`config.mk`:
```
export PLATFORM = asap7
export DESIGN_NAME = perf_monitor
export DESIGN_NICKNAME = d
export VERILOG_FILES = /design/src/rtl/perf_monitor.sv
export SDC_FILE = /design/constraint.sdc
export NUM_CORES = 1
export LEC_CHECK = 0
export BUFFER_PORTS_ARGS = -buffer_cell BUFx4_ASAP7_75t_R
export CAP_MARGIN = 20
export CORE_UTILIZATION = 30
export CORNER = WC
export CTS_CLUSTER_DIAMETER = 5
export DETAILED_ROUTE_END_ITERATION = 16
export SLEW_MARGIN = 20
export SYNTH_ARGS = -nofsm -noshare
export SYNTH_HDL_FRONTEND = slang
export SYNTH_SLANG_ARGS = --single-unit
```
`constraint.sdc`:
```
# times in ps, capacitances in fF
create_clock -name clk_i -period 1000 [get_ports clk_i]
set_input_delay 50 -clock clk_i [delete_from_list [all_inputs] [get_ports clk_i]]
set_output_delay 50 -clock clk_i [all_outputs]
set_load 2 [all_outputs]
```
`src/rtl/perf_monitor.sv`:
```
// -----------------------------------------------------------------------------
// perf_monitor
//
// Purpose:
//   Small performance-monitor block. It holds one free-running cycle counter
//   and NUM_EVT event counters that count while the block is in RUN. RUN ends
//   by itself after MAX_CYCLES cycles. A shadow bank keeps a stable copy of
//   the live counters for software reads. The copy is taken on snap_i and
//   automatically on entry to DONE. Each counter has a sticky overflow flag.
//
// Configuration macro:
//   PERF_MON_SAT_EN  defined   : a counter at 2^CNT_W-1 holds (saturates)
//                    undefined : a counter wraps to 0 (default build)
//   The overflow flag sets in both builds.
//
// Parameters:
//   NUM_EVT    number of event counters (1..15)
//   CNT_W      width of every counter (2..64)
//   MAX_CYCLES number of RUN cycles before the block moves to DONE
//   SEL_W      width of rd_sel_i
//
// Ports:
//   clk_i      in   clock; all state changes on its rising edge
//   rst_i      in   synchronous active-low reset
//   start_i    in   level; IDLE -> RUN
//   clear_i    in   pulse; zero everything and return to IDLE (beats start,
//                   snap and events)
//   event_i    in   NUM_EVT per-cycle event strobes
//   snap_i     in   pulse; copy the pre-edge live counters into the shadow bank
//   rd_req_i   in   read request, one per cycle, back-to-back capable
//   rd_sel_i   in   0 = cycle counter, k = event counter k-1, >NUM_EVT reads 0
//   rd_valid_o out  high one cycle after each rd_req_i
//   rd_data_o  out  shadow value as it stood before the request edge; 0 when
//                   rd_valid_o is low
//   running_o  out  high while in RUN
//   done_o     out  high while in DONE
//   ovf_o      out  sticky overflow flags; bit 0 = cycle counter,
//                   bit k = event counter k-1
// -----------------------------------------------------------------------------
module perf_monitor #(
    parameter int NUM_EVT    = 4,
    parameter int CNT_W      = 32,
    parameter int MAX_CYCLES = 64,
    parameter int SEL_W      = 4
) (
    input  logic               clk_i,
    input  logic               rst_i,
    input  logic               start_i,
    input  logic               clear_i,
    input  logic [NUM_EVT-1:0] event_i,
    input  logic               snap_i,
    input  logic               rd_req_i,
    input  logic [SEL_W-1:0]   rd_sel_i,
    output logic               rd_valid_o,
    output logic [CNT_W-1:0]   rd_data_o,
    output logic               running_o,
    output logic               done_o,
    output logic [NUM_EVT:0]   ovf_o
);

    // Index 0 is the cycle counter, index k is event counter k-1, so the
    // read select maps straight onto the array index.
    localparam int NCNT = NUM_EVT + 1;

    localparam logic [CNT_W-1:0] CNT_MAX = '1;
    localparam logic [CNT_W-1:0] CNT_ONE = CNT_W'(1);

    // The end-of-run compare is done at 64 bits so that a MAX_CYCLES the
    // counter cannot represent is never reached by a wrapped value.
    localparam logic [63:0] MAX_CYC_L = 64'(MAX_CYCLES);

    typedef enum logic [1:0] {
        ST_IDLE = 2'd0,
        ST_RUN  = 2'd1,
        ST_DONE = 2'd2
    } state_e;

    state_e           state_q, state_d;
    logic [CNT_W-1:0] cnt_q [NCNT];
    logic [CNT_W-1:0] cnt_d [NCNT];
    logic [CNT_W-1:0] shd_q [NCNT];
    logic [CNT_W-1:0] shd_d [NCNT];
    logic [NCNT-1:0]  ovf_q, ovf_d;
    logic             rd_valid_q, rd_valid_d;
    logic [CNT_W-1:0] rd_data_q, rd_data_d;

    logic [NCNT-1:0]  inc;
    logic             end_run;

    // -------------------------------------------------------------------------
    // Increment enables: the cycle counter always counts in RUN, the event
    // counters follow their strobes. Outside RUN nothing counts.
    // -------------------------------------------------------------------------
    always_comb begin
        // NOTE: every signal written in always_comb gets a default first so
        // that no path leaves it unassigned and no latch is inferred.
        inc = '0;
        if (state_q == ST_RUN) begin
            inc = {event_i, 1'b1};
        end
    end

    // -------------------------------------------------------------------------
    // Live counters and sticky overflow flags.
    // -------------------------------------------------------------------------
    always_comb begin
        ovf_d = ovf_q;
        for (int k = 0; k < NCNT; k++) begin
            cnt_d[k] = cnt_q[k];
            if (inc[k]) begin
                if (cnt_q[k] == CNT_MAX) begin
                    ovf_d[k] = 1'b1;
`ifdef PERF_MON_SAT_EN
                    cnt_d[k] = CNT_MAX;
`else
                    cnt_d[k] = '0;
`endif
                end else begin
                    cnt_d[k] = cnt_q[k] + CNT_ONE;
                end
            end
        end
        if (clear_i) begin
            ovf_d = '0;
            for (int k = 0; k < NCNT; k++) begin
                cnt_d[k] = '0;
            end
        end
    end

    // -------------------------------------------------------------------------
    // Next-state logic. RUN ends on the edge where the cycle counter reaches
    // MAX_CYCLES, so the compare uses the post-increment value.
    // -------------------------------------------------------------------------
    always_comb begin
        state_d = state_q;
        end_run = 1'b0;
        unique case (state_q)
            ST_IDLE: begin
                if (start_i) begin
                    state_d = ST_RUN;
                end
            end
            ST_RUN: begin
                if (64'(cnt_d[0]) == MAX_CYC_L) begin
                    state_d = ST_DONE;
                    end_run = 1'b1;
                end
            end
            ST_DONE: begin
                state_d = ST_DONE;
            end
            default: begin
                state_d = ST_IDLE;
            end
        endcase
        if (clear_i) begin
            state_d = ST_IDLE;
            end_run = 1'b0;
        end
    end

    // -------------------------------------------------------------------------
    // Shadow bank. The auto-snap on entry to DONE captures the final counts,
    // including that edge's increments. A user snap captures the pre-edge
    // values. When both happen on one edge, the final counts win.
    // -------------------------------------------------------------------------
    always_comb begin
        for (int k = 0; k < NCNT; k++) begin
            shd_d[k] = shd_q[k];
        end
        if (clear_i) begin
            for (int k = 0; k < NCNT; k++) begin
                shd_d[k] = '0;
            end
        end else if (end_run) begin
            shd_d = cnt_d;
        end else if (snap_i) begin
            shd_d = cnt_q;
        end
    end

    // -------------------------------------------------------------------------
    // Read port: one-cycle latency from the registered shadow bank, so a snap
    // on the request edge is not yet visible. Out-of-range selects match no
    // entry and return 0.
    // -------------------------------------------------------------------------
    always_comb begin
        rd_valid_d = rd_req_i;
        rd_data_d  = '0;
        if (rd_req_i) begin
            for (int k = 0; k < NCNT; k++) begin
                if (32'(rd_sel_i) == k) begin
                    rd_data_d = shd_q[k];
                end
            end
        end
    end

    // -------------------------------------------------------------------------
    // State registers.
    // -------------------------------------------------------------------------
    always_ff @(posedge clk_i) begin
        // NOTE: sequential state uses non-blocking assignments so every
        // register samples the pre-edge values, whatever the statement order.
        if (!rst_i) begin
            state_q    <= ST_IDLE;
            ovf_q      <= '0;
            rd_valid_q <= 1'b0;
            rd_data_q  <= '0;
            // NOTE: the counter and shadow arrays are reset explicitly. They
            // are visible state that must read back as zero after reset, not
            // scratch storage that could be left uninitialised.
            for (int k = 0; k < NCNT; k++) begin
                cnt_q[k] <= '0;
                shd_q[k] <= '0;
            end
        end else begin
            state_q    <= state_d;
            ovf_q      <= ovf_d;
            rd_valid_q <= rd_valid_d;
            rd_data_q  <= rd_data_d;
            cnt_q      <= cnt_d;
            shd_q      <= shd_d;
        end
    end

    assign running_o  = (state_q == ST_RUN);
    assign done_o     = (state_q == ST_DONE);
    assign ovf_o      = ovf_q;
    assign rd_valid_o = rd_valid_q;
    assign rd_data_o  = rd_data_q;

endmodule
```
==> out/metrics.yaml, run 1 <==
placement:
  routabilityCongestion: 0.569
  port_buffers: 53
  pre_cts_ws_ps: 114
  dp_hpwl_um: 4750
power_and_ir_drop:
  powerDensity_nw_per_um2: 2900
  ir_drop_mv: 1.38
  leakage_nw: 4170
drt:
  viasPerCell: 8.04
  dr_total_vias: 20400
  ant_nets: 0
  drt_wl_total_um: 7010
  drc: 0
  drt-pass1-iter-count: 4
  drt_iter0_drc: 565
  wire_per_inst_um: 2.76
synth:
  yosysTopAreaCellShare: 0.366
  avgSynthCellArea_um2: 0.127
  yosysSeqAreaShare: 0.366
  synth_common_cells: "DFFHQNx1 (360), INVx1 (221), BUFx2 (191)"
  synthDistinctLibCells: 36
  synth_ff_type: "DFFHQNx1"
  yosysTopAreaCell: "DFFHQNx1"
  synth.most_common_cell: "DFFHQNx1"
  syn-instance-count: 2267
  syn_nets: 2281
  synth-seq-cells: 360
  async_reset_ff_frac: 0
  synth_area_leaders: "DFFHQNx1 (37%), NAND2x1 (5.7%), OA211x2 (5.5%)"
  synth_area_um2: 287
  yosysWarnings: 1
final_layout:
  area_growth_pct: 9.93
  antenna_cells: 0
  utilization: 0.332
  nNetsFinal: 2226
  drive_gt1_frac: 0.376
timing:
  fin_skew_ps: 24.6
  fin_crit_ps: 907
  setup_ws_ps: 93.2
  period_share: 0.907
  tightest_slew_ps: 235
  max_freq_mhz: 1100
  tns_ps: 0
  slew_headroom: 0.266
  setup_viol: 0
  rsz0062_at_grt: "false"
  final-hold-violation-count: 0
  maxSlewViolCount: 0
worst_setup_path:
  required_ps: 1115
  path_common_cell: "OR4x1"
  r2r_start: "cnt_q[134]"
  slowest_delay_ps: 121
  crit_type: "flip-flop to flip-flop"
  crit_path_end_kind: "flip-flop"
  critPathLaunch: "cnt_q[134]"
  r2r_end: "shd_q[34]"
  endpoint: "shd_q[34]"
  worstPathMaxFanout: 56
  path_cells: "OR4x1, OR2x2, OR5x1, OR4x1, XNOR2x2, AND5x1, AND3x1, BUFx6f, AND4x1, OA21x2"
  reg2reg_setup_slack_ps: 93
  start_kind: "flip-flop"
  cpMaxStageDelayCell: "DFFHQNx1"
  reg2regPathDepth: 10
  worstPathArrival_ps: 1022
clock_network:
  cts_buffers: 51
  h-tree-depth: 2
  cts_sinks: 360
  ctsLongestPathBuffers: 3
  cts_tree: "done"
  clk_latency_ps: 153
  cts_setup_buffers: 0
  clk_pin_slew_ps: 21
  root_buffer: "BUFx8"
global_routing:
  grt_pass1_vias: 18200
  track_usage: 0.0754
  grt_max_degree: 95
  grt_pass1_wl_um: 10400
  grt_overflow: 0
die:
  rows: 114
  coreArea_um2: 951
  dieHeight_um: 32.9
  initial_utilization: 0.302
  ios: 54
  die_w_um: 32.9
  die-area_um2: 1080
status:
  outcome: "complete, no violations"
worst_hold_path:
  hp-start: "snap_i"
  hp-class: "input port to flip-flop"
job:
  maxCapViolations: 0
## layout make-up
type | instances | area [µm²]
clock buffer | 65 | 18.4
clock inverter | 28 | 7.35
fill | 4086 | 635
inverter | 221 | 9.75
multi-input combinational | 1473 | 157
sequential | 360 | 105
tap | 286 | 8.34
timing repair buffer | 105 | 10.3
## state kept, by name, summed over array words and instances (netlist names)
| signal | count |
|---|---|
| state_q | 2 |
| rd_valid_o | 1 |
| rd_data_o | 32 |
| shd_q | 160 |
| ovf_o | 5 |
| cnt_q | 160 |
## placed cells by master (no fill, tap or decap), drive strengths merged, types with 2 or more instances in the layout
cell type	netlist	layout
AO221	17	17
NAND3	3	3
AOI21	45	45
OAI21	41	41
OA22	37	37
BUF	213	170
NOR2	79	79
INV	221	232
NAND2	188	188
AOI211	2	2
DFFHQN	360	360
OR3	95	95
OA21	110	110
AO32	3	3
AND5	13	13
OA31	6	6
AND3	95	95
OR5	47	47
OA211	136	136
AO21	31	31
AO31	10	10
OR4	80	80
CKINVDC	0	17
NOR3	10	10
AND4	74	74
AND2	178	178
OA222	32	32
OR2	56	56
XNOR2	41	41
XOR2	41	41
## per-layer routing
| metal | vias up | routed length, µm | track usage |
|---|---|---|---|
| M7 | - | 0 | 0 |
| M6 | 0 | 0 | 0 |
| M5 | 0 | 133 | 0.0128 |
| M4 | 121 | 632 | 0.0170 |
| M3 | 1196 | 3360 | 0.150 |
| M2 | 11300 | 2880 | 0.186 |
| M1 | 7788 | - | - |
## worst max-delay path, delay by kind of cell, from the launching register on
| family | cells | cell delay [ps] |
|---|---|---|
| AND/OR/NAND/NOR | 7 | 563 |
| flip-flops | 1 | 121 |
| buffers and inverters | 1 | 72 |
| XOR/XNOR | 1 | 53 |
| AO/OA/AOI/OAI | 1 | 34 |
## how the worst min path moves through the flow
stage	cells after the start	slack, ps	endpoint
3_3_place_gp	1	81	ovf_o[0]
4_1_cts	4	0.3	cnt_q[32]
2_1_floorplan	1	76	ovf_o[0]
6_report	4	4	shd_q[82]
5_1_grt	3	0.8	cnt_q[63]
3_5_place_dp	1	82	ovf_o[1]
## per-stage QoR
stage | hold slack, ps | power (W) | cell area, µm² | std cells
6_report | 4.40 | 0.000914 | 316 | 2538
5_1_grt | 0.789 | 0.000934 | 316 | 2538
4_1_cts | 0.265 | 0.000917 | 315 | 2535
3_5_place_dp | 81.9 | 0.000401 | 289 | 2435
3_3_place_gp | 81.0 | 0.000400 | 289 | 2435
2_1_floorplan | 76.3 | 0.000395 | 287 | 2267
## power by group
part | switching, W | total (W) | internal, W
registers | 0.00000294 | 0.000346 | 0.000343
logic | 0.0000250 | 0.0000456 | 0.0000178
clock network | 0.000195 | 0.000522 | 0.000327
## kinds of logic after synthesis
| logic type | count (synthesis) | share of synthesized area |
|---|---|---|
| buf+inv | 434 | 0.0893 |
| compound gates | 473 | 0.203 |
| flops | 360 | 0.366 |
| simple gates | 918 | 0.297 |
| xor+xnor | 82 | 0.0458 |
## timing repair
action | 4_1_cts | 5_1_grt
resized for setup | 0 | 0
hold buffers | 7 | 1
endpoints found under the hold margin | 31 | 1
endpoints found under the setup margin | 0 | 0
No activity file was read; power rests on OpenSTA's default activity.
==> run 2, diff against run 1 <==
--- a/config.mk
+++ b/config.mk
@@ -6,9 +6,10 @@
 export NUM_CORES = 1
 export LEC_CHECK = 0
 export BUFFER_PORTS_ARGS = -buffer_cell BUFx4_ASAP7_75t_R
-export CAP_MARGIN = 20
+export CAP_MARGIN = 10
 export CORE_UTILIZATION = 30
 export CORNER = WC
+export CTS_BUF_LIST = BUFx8_ASAP7_75t_R
 export CTS_CLUSTER_DIAMETER = 5
 export DETAILED_ROUTE_END_ITERATION = 16
 export SLEW_MARGIN = 20
==> run 2 against run 1 <==
Fmax is 0.19% lower; critical endpoint unchanged; critical path depth stayed put; highest routed layer is now M6; die area did not move; total power fell by 21%.
==> out/metrics.yaml, run 2 (synthesized netlist as in run 1, its figures left out) <==
status:
  outcome: "complete, no violations"
final_layout:
  drive_gt1_frac: 0.374  # -0.00194
  layout_commonest_cell: "DFFHQNx1"
  nNetsFinal: 2223  # -0.13%
  final_cell_mix: "DFFHQNx1 (360), INVx1 (224), NAND2x1 (188)"
  area_growth_pct: 5.97
  n_fill_cell: 4148  # +1.5%
  finalInstanceArea_um2: 304  # -3.6%
  antenna_cells: 0  # unchanged
clock_network:
  cts_buffers: 54  # +5.9%
  ctsLongestPathBuffers: 3  # unchanged
  clk_latency_ps: 134  # -19 ps
  root_buffer: "BUFx8"
  cts_setup_buffers: 0  # unchanged
  h-tree-depth: 2  # unchanged
  cts_sinks: 360  # unchanged
  cts_resized: 0  # unchanged
  cts_tree: "done"
  clk_pin_slew_ps: 23  # +2 ps
worst_setup_path:
  path_cells: "OR4x1, OR2x2, OR5x1, OR4x1, XNOR2x2, AND5x1, AND3x1, BUFx6f, AND4x1, OA21x2"
  start_kind: "flip-flop"
  required_ps: 1107  # -9 ps
  slowest_delay_ps: 123  # +2 ps
  r2r_start: "cnt_q[134]"
  reg2reg_setup_slack_ps: 91  # -2 ps
  worstPathArrival_ps: 1015  # -7 ps
  endpoint: "shd_q[34]"
  worstPathMaxFanout: 56  # unchanged
  reg2regPathDepth: 10  # unchanged
  crit_buf_inv: 1  # unchanged
  crit_path_end_kind: "flip-flop"
  crit_family: "simple AND/OR/NAND/NOR gates"
  critPathLaunch: "cnt_q[134]"
  worst-path-stages: 10  # unchanged
  cpMaxStageDelayCell: "DFFHQNx1"
  path_common_cell: "OR4x1"
  r2r_end: "shd_q[34]"
  crit_type: "flip-flop to flip-flop"
drt:
  drc: 0  # unchanged
  ant_nets: 0  # unchanged
  wire_per_inst_um: 2.75  # -0.32%
  dr_total_vias: 20400  # +0.22%
  drt_iter0_drc: 482  # -15%
  drt-pass1-iter-count: 4  # unchanged
  drt_wl_total_um: 6990  # -0.29%
  viasPerCell: 8.05  # +0.18%
timing:
  rsz0062_at_grt: "false"
  tns_ps: 0  # unchanged
  fin_crit_ps: 909  # +1.76 ps
  tightest_slew_ps: 234  # -0.731 ps
  maxSlewViolCount: 0  # unchanged
  period_share: 0.909  # +0.00176
  final-hold-violation-count: 0  # unchanged
  slew_headroom: 0.268  # +0.00229
  setup_viol: 0  # unchanged
  fin_skew_ps: 13.6  # -10.9 ps
  max_freq_mhz: 1100  # -0.19%
global_routing:
  grt_overflow: 0  # unchanged
  grt_pass1_vias: 18200  # +0.20%
  grt_pass1_wl_um: 10400  # -0.32%
  grt_max_degree: 95  # unchanged
  track_usage: 0.0751  # -0.000331
placement:
  place_area_um2: 289  # unchanged
  dp_hpwl_um: 4750  # unchanged
  routabilityCongestion: 0.569  # unchanged
  port_buffers: 53  # unchanged
die:
  initial_utilization: 0.302  # unchanged
  dieHeight_um: 32.9  # unchanged
  rows: 114  # unchanged
  die-area_um2: 1080  # unchanged
  ios: 54  # unchanged
  die_w_um: 32.9  # unchanged
  coreArea_um2: 951  # unchanged
power_and_ir_drop:
  ir_drop_mv: 0.894  # -35%
  power_w: 0.000719  # -21%
  leakage_nw: 3950  # -5.3%
  powerDensity_nw_per_um2: 2360  # -18%
worst_hold_path:
  hp-class: "input port to flip-flop"
job:
  maxCapViolations: 0  # unchanged
[run 2: area by class of cell]
class                   count  area (µm²)  share of cell area
flip-flops and latches    360         105               0.345
clock buffers              64        11.2              0.0368
repair buffers             99        9.90              0.0325
multi-input cells        1473         157               0.514
inverters                 221        9.75              0.0321
clock inverters            36        3.59              0.0118
well taps                 286        8.34              0.0274
[run 2: worst min path at each step]
stage,start,end,slack [ps],cells after the start
2_1_floorplan,ovf_o[0],ovf_o[0],76,1
3_3_place_gp,ovf_o[0],ovf_o[0],81,1
3_5_place_dp,ovf_o[1],ovf_o[1],82,1
4_1_cts,rd_req_i,rd_data_o[29],9,3
5_1_grt,rd_req_i,rd_data_o[26],8,3
6_report,start_i,state_q[0],13,5
[run 2: repair_timing]
action                                  4_1_cts  5_1_grt
endpoints found under the setup margin        0        0
endpoints found under the hold margin         8        0
hold buffers                                  2        0
[run 2: per-stage QoR]
step / util / instances / setup WS [ps] / hold WS (ps)
after floorplan: - / 2267 / 180 / 76.3
after global placement: 0.304 / 2435 / 129 / 81.0
after detailed placement: 0.304 / 2435 / 114 / 81.9
after CTS: 0.319 / 2537 / 105 / 8.79
after global routing: 0.320 / 2539 / 84.9 / 8.11
final: 0.320 / 2539 / 91.4 / 13.0
[run 2: layer usage]
| layer | up-vias | global-route usage | part of all wire | routed length (µm) |
|---|---|---|---|---|
| M1 | 7786 | - | - | - |
| M6 | 0 | 0 | 0.00014 | 1 |
| M2 | 11400 | 0.186 | 0.41 | 2850 |
| M3 | 1159 | 0.149 | 0.48 | 3370 |
| M4 | 131 | 0.0164 | 0.090 | 629 |
| M5 | 2 | 0.0132 | 0.020 | 138 |
| M7 | - | 0 | 0 | 0 |
[run 2: power by group]
| group | leakage (nW) | switching, W | internal [W] |
|---|---|---|---|
| clock network | 258 | 0.000147 | 0.000182 |
| registers | 916 | 0.00000294 | 0.000341 |
| logic | 2780 | 0.0000249 | 0.0000176 |
| total | 3950 | 0.000174 | 0.000541 |
[run 2: worst reg2reg max path, stage delays in order, from the launching register on]
cell      delay, ps
DFFHQNx1        123
OR4x1            92
OR2x2            61
OR5x1           109
OR4x1            86
XNOR2x2          53
AND5x1           73
AND3x1           81
BUFx6f           71
AND4x1          102
OA21x2           34
==> run 3, diff against run 2 <==
==> constraint.sdc (replaced) <==
# times in ps, capacitances in fF
create_clock -name clk_i -period 900 [get_ports clk_i]
set_input_delay 45 -clock clk_i [delete_from_list [all_inputs] [get_ports clk_i]]
set_output_delay 45 -clock clk_i [all_outputs]
set_load 2 [all_outputs]
==> run 3 against run 2 <==
Combinational power increased by 10%; sequential power increased by 11%; non-clock buffer count increased by 22; clock skew decreased by 2.5 ps; first-iteration DRC count increased by 5.2%; core utilization increased by 0.11 points; global-route usage increased by 0.080 points; via count increased by 1.1%; clock-buffer cell count unchanged; sequential cell count unchanged; sequential share of layout area decreased by 0.12 points; final cell count increased by 1.1%.
==> out/metrics.yaml, run 3 (synthesized netlist as in run 1, its figures left out) <==
drt:
  drc: 0  # unchanged
  drt_iter0_drc: 507  # +5.2%
  drt_wl_total_um: 7050  # +0.84%
  wire_per_inst_um: 2.75  # -0.22%
  dr_total_vias: 20700  # +1.1%
  viasPerCell: 8.05  # about the same
  ant_nets: 0  # unchanged
  drt-pass1-iter-count: 4  # unchanged
power_and_ir_drop:
  sw_frac_of_total: 0.242  # -0.000410
  leakage_nw: 3970  # +0.49%
  pwr-share-seq: 0.481  # about the same
  powerDensity_nw_per_um2: 2610  # +10%
  p_switching_w: 0.000193  # +11%
  ir_drop_mv: 0.800  # -10%
  combPwrFrac: 0.063  # about the same
  pwr-share-clk: 0.456  # about the same
  p_int_w: 0.000599  # +11%
global_routing:
  grt_max_degree: 76  # -20%
  top_usage_layer: "M2"
  track_usage: 0.0759  # +0.000802
  grt.m3_usage: 0.148  # -0.00131
  grt_pass1_vias: 18700  # +2.4%
  grt_use_m2: 0.186  # -0.000459
  grt_pass1_wl_um: 10500  # +1.4%
  m4_usage: 0.0210  # +0.00465
  grt_overflow: 0  # unchanged
job:
  maxCapViolations: 0  # unchanged
final_layout:
  nNetsFinal: 2248  # +1.1%
  antenna_cells: 0  # unchanged
  final_cell_mix: "DFFHQNx1 (360), INVx1 (228), NAND2x1 (188)"
  layout_commonest_cell: "DFFHQNx1"
  drive_gt1_frac: 0.380  # +0.00566
  utilization: 0.321  # +0.00115
  n_fill_cell: 4278  # +3.1%
  area_growth_pct: 6.35
timing:
  tns_ps: 0  # unchanged
  slew_headroom: 0.262  # -0.00623
  fin_skew_ps: 11.2  # -2.47 ps
  rsz0062_at_grt: "false"
  final-hold-violation-count: 0  # unchanged
  period_share: 0.967  # +0.0588
  fin_crit_ps: 871  # -37.9 ps
  max_freq_mhz: 1150  # +4.4%
  maxSlewViolCount: 0  # unchanged
  setup_viol: 0  # unchanged
  tightest_slew_ps: 236  # +1.99 ps
clock_network:
  cts_buffers: 57  # +5.6%
  cts_sinks: 360  # unchanged
  clk_pin_slew_ps: 22  # about the same
  cts_tree: "done"
  h-tree-depth: 2  # unchanged
  root_buffer: "BUFx8"
  ctsLongestPathBuffers: 3  # unchanged
  clk_latency_ps: 131  # -3 ps
die:
  coreArea_um2: 951  # unchanged
  dieHeight_um: 32.9  # unchanged
  initial_utilization: 0.302  # unchanged
  die-area_um2: 1080  # unchanged
  rows: 114  # unchanged
  die_w_um: 32.9  # unchanged
  ios: 54  # unchanged
worst_setup_path:
  crit_path_end_kind: "flip-flop"
  worstPathMaxFanout: 34  # -39%
  required_ps: 1007  # -100 ps
  crit_type: "flip-flop to flip-flop"
  start_kind: "flip-flop"
  worstPathArrival_ps: 977  # -38 ps
status:
  outcome: "complete, no violations"
worst_hold_path:
  hp-class: "input port to flip-flop"
placement:
  port_buffers: 53  # unchanged
  routabilityCongestion: 0.585  # +2.8%
  dp_hpwl_um: 4760  # +0.11%
## run 3: changes by cell type in the layout (fill, tap and decap cells not counted), moves of 2 or more
| cell | change |
|---|---|
| BUFx16f | -2 |
| INVx4 | +5 |
| INVx5 | -5 |
| INVx3 | +5 |
| INVx1 | +4 |
| INVx6 | -2 |
| BUFx3 | +4 |
| BUFx2 | +17 |
| BUFx5 | +3 |
## run 3: power by group through the flow
stage | registers (W) | logic, W | clock network (W)
5_1_grt | 0.000383 | 0.0000523 | 0.000381
2_1_floorplan | 0.000395 | 0.0000435 | 0
6_report | 0.000383 | 0.0000499 | 0.000363
3_3_place_gp | 0.000396 | 0.0000492 | 0
3_5_place_dp | 0.000396 | 0.0000495 | 0
4_1_cts | 0.000383 | 0.0000498 | 0.000366
## run 3: metal layers
layer	vias up	wire length [µm]
M2	11500	2870
M7	-	0
M5	2	180
M4	157	681
M3	1158	3310
M6	0	0
M1	7838	-
## run 3: path summary, 6_finish.rpt
path                            startpoint    endpoint  slack (ps)  cells after the start
worst min register to register    ovf_o[1]    ovf_o[1]          80                      1
worst min-delay path               start_i  state_q[0]          11                      5
worst max register to register  cnt_q[144]  shd_q[118]          29                     11
worst max-delay path            cnt_q[144]  shd_q[118]          29                     11
## run 3: final cells by class
type / instances / area, µm² / area share
clock buffer: 64 / 11.2 / 0.0367
clock inverter: 41 / 3.38 / 0.0111
inverter: 221 / 9.75 / 0.0319
multi-input combinational: 1473 / 157 / 0.513
sequential: 360 / 105 / 0.344
tap: 286 / 8.34 / 0.0273
timing repair buffer: 121 / 11.2 / 0.0367
## run 3: critical path, stage by stage, from the launching register on
cell and delay [ps]:
DFFHQNx1 126, OR5x1 104, OR5x1 81, OR4x1 81
OAI21x1 32, AND5x1 63, AND4x1 74, AND3x1 57
BUFx3 52, BUFx6f 58, AND4x1 60, OA21x2 34
## run 3: what timing repair did
item / in CTS / in global routing
endpoints found under the hold margin: 9 / 0
hold buffers: 2 / 0
gates resized for setup: 0 / 0
setup buffers: 0 / 0
## run 3: through the flow
stage | cells | power [W] | hold WS, ps | instance area (µm²) | setup slack, ps
3_3_place_gp | 2459 | 0.000445 | 81.1 | 291 | 64.2
6_report | 2566 | 0.000796 | 11.0 | 305 | 29.3
5_1_grt | 2566 | 0.000816 | 8.67 | 305 | 21.6
2_1_floorplan | 2267 | 0.000438 | 74.0 | 287 | 80.1
3_5_place_dp | 2459 | 0.000445 | 81.5 | 291 | 61.7
4_1_cts | 2566 | 0.000799 | 6.71 | 305 | 55.7
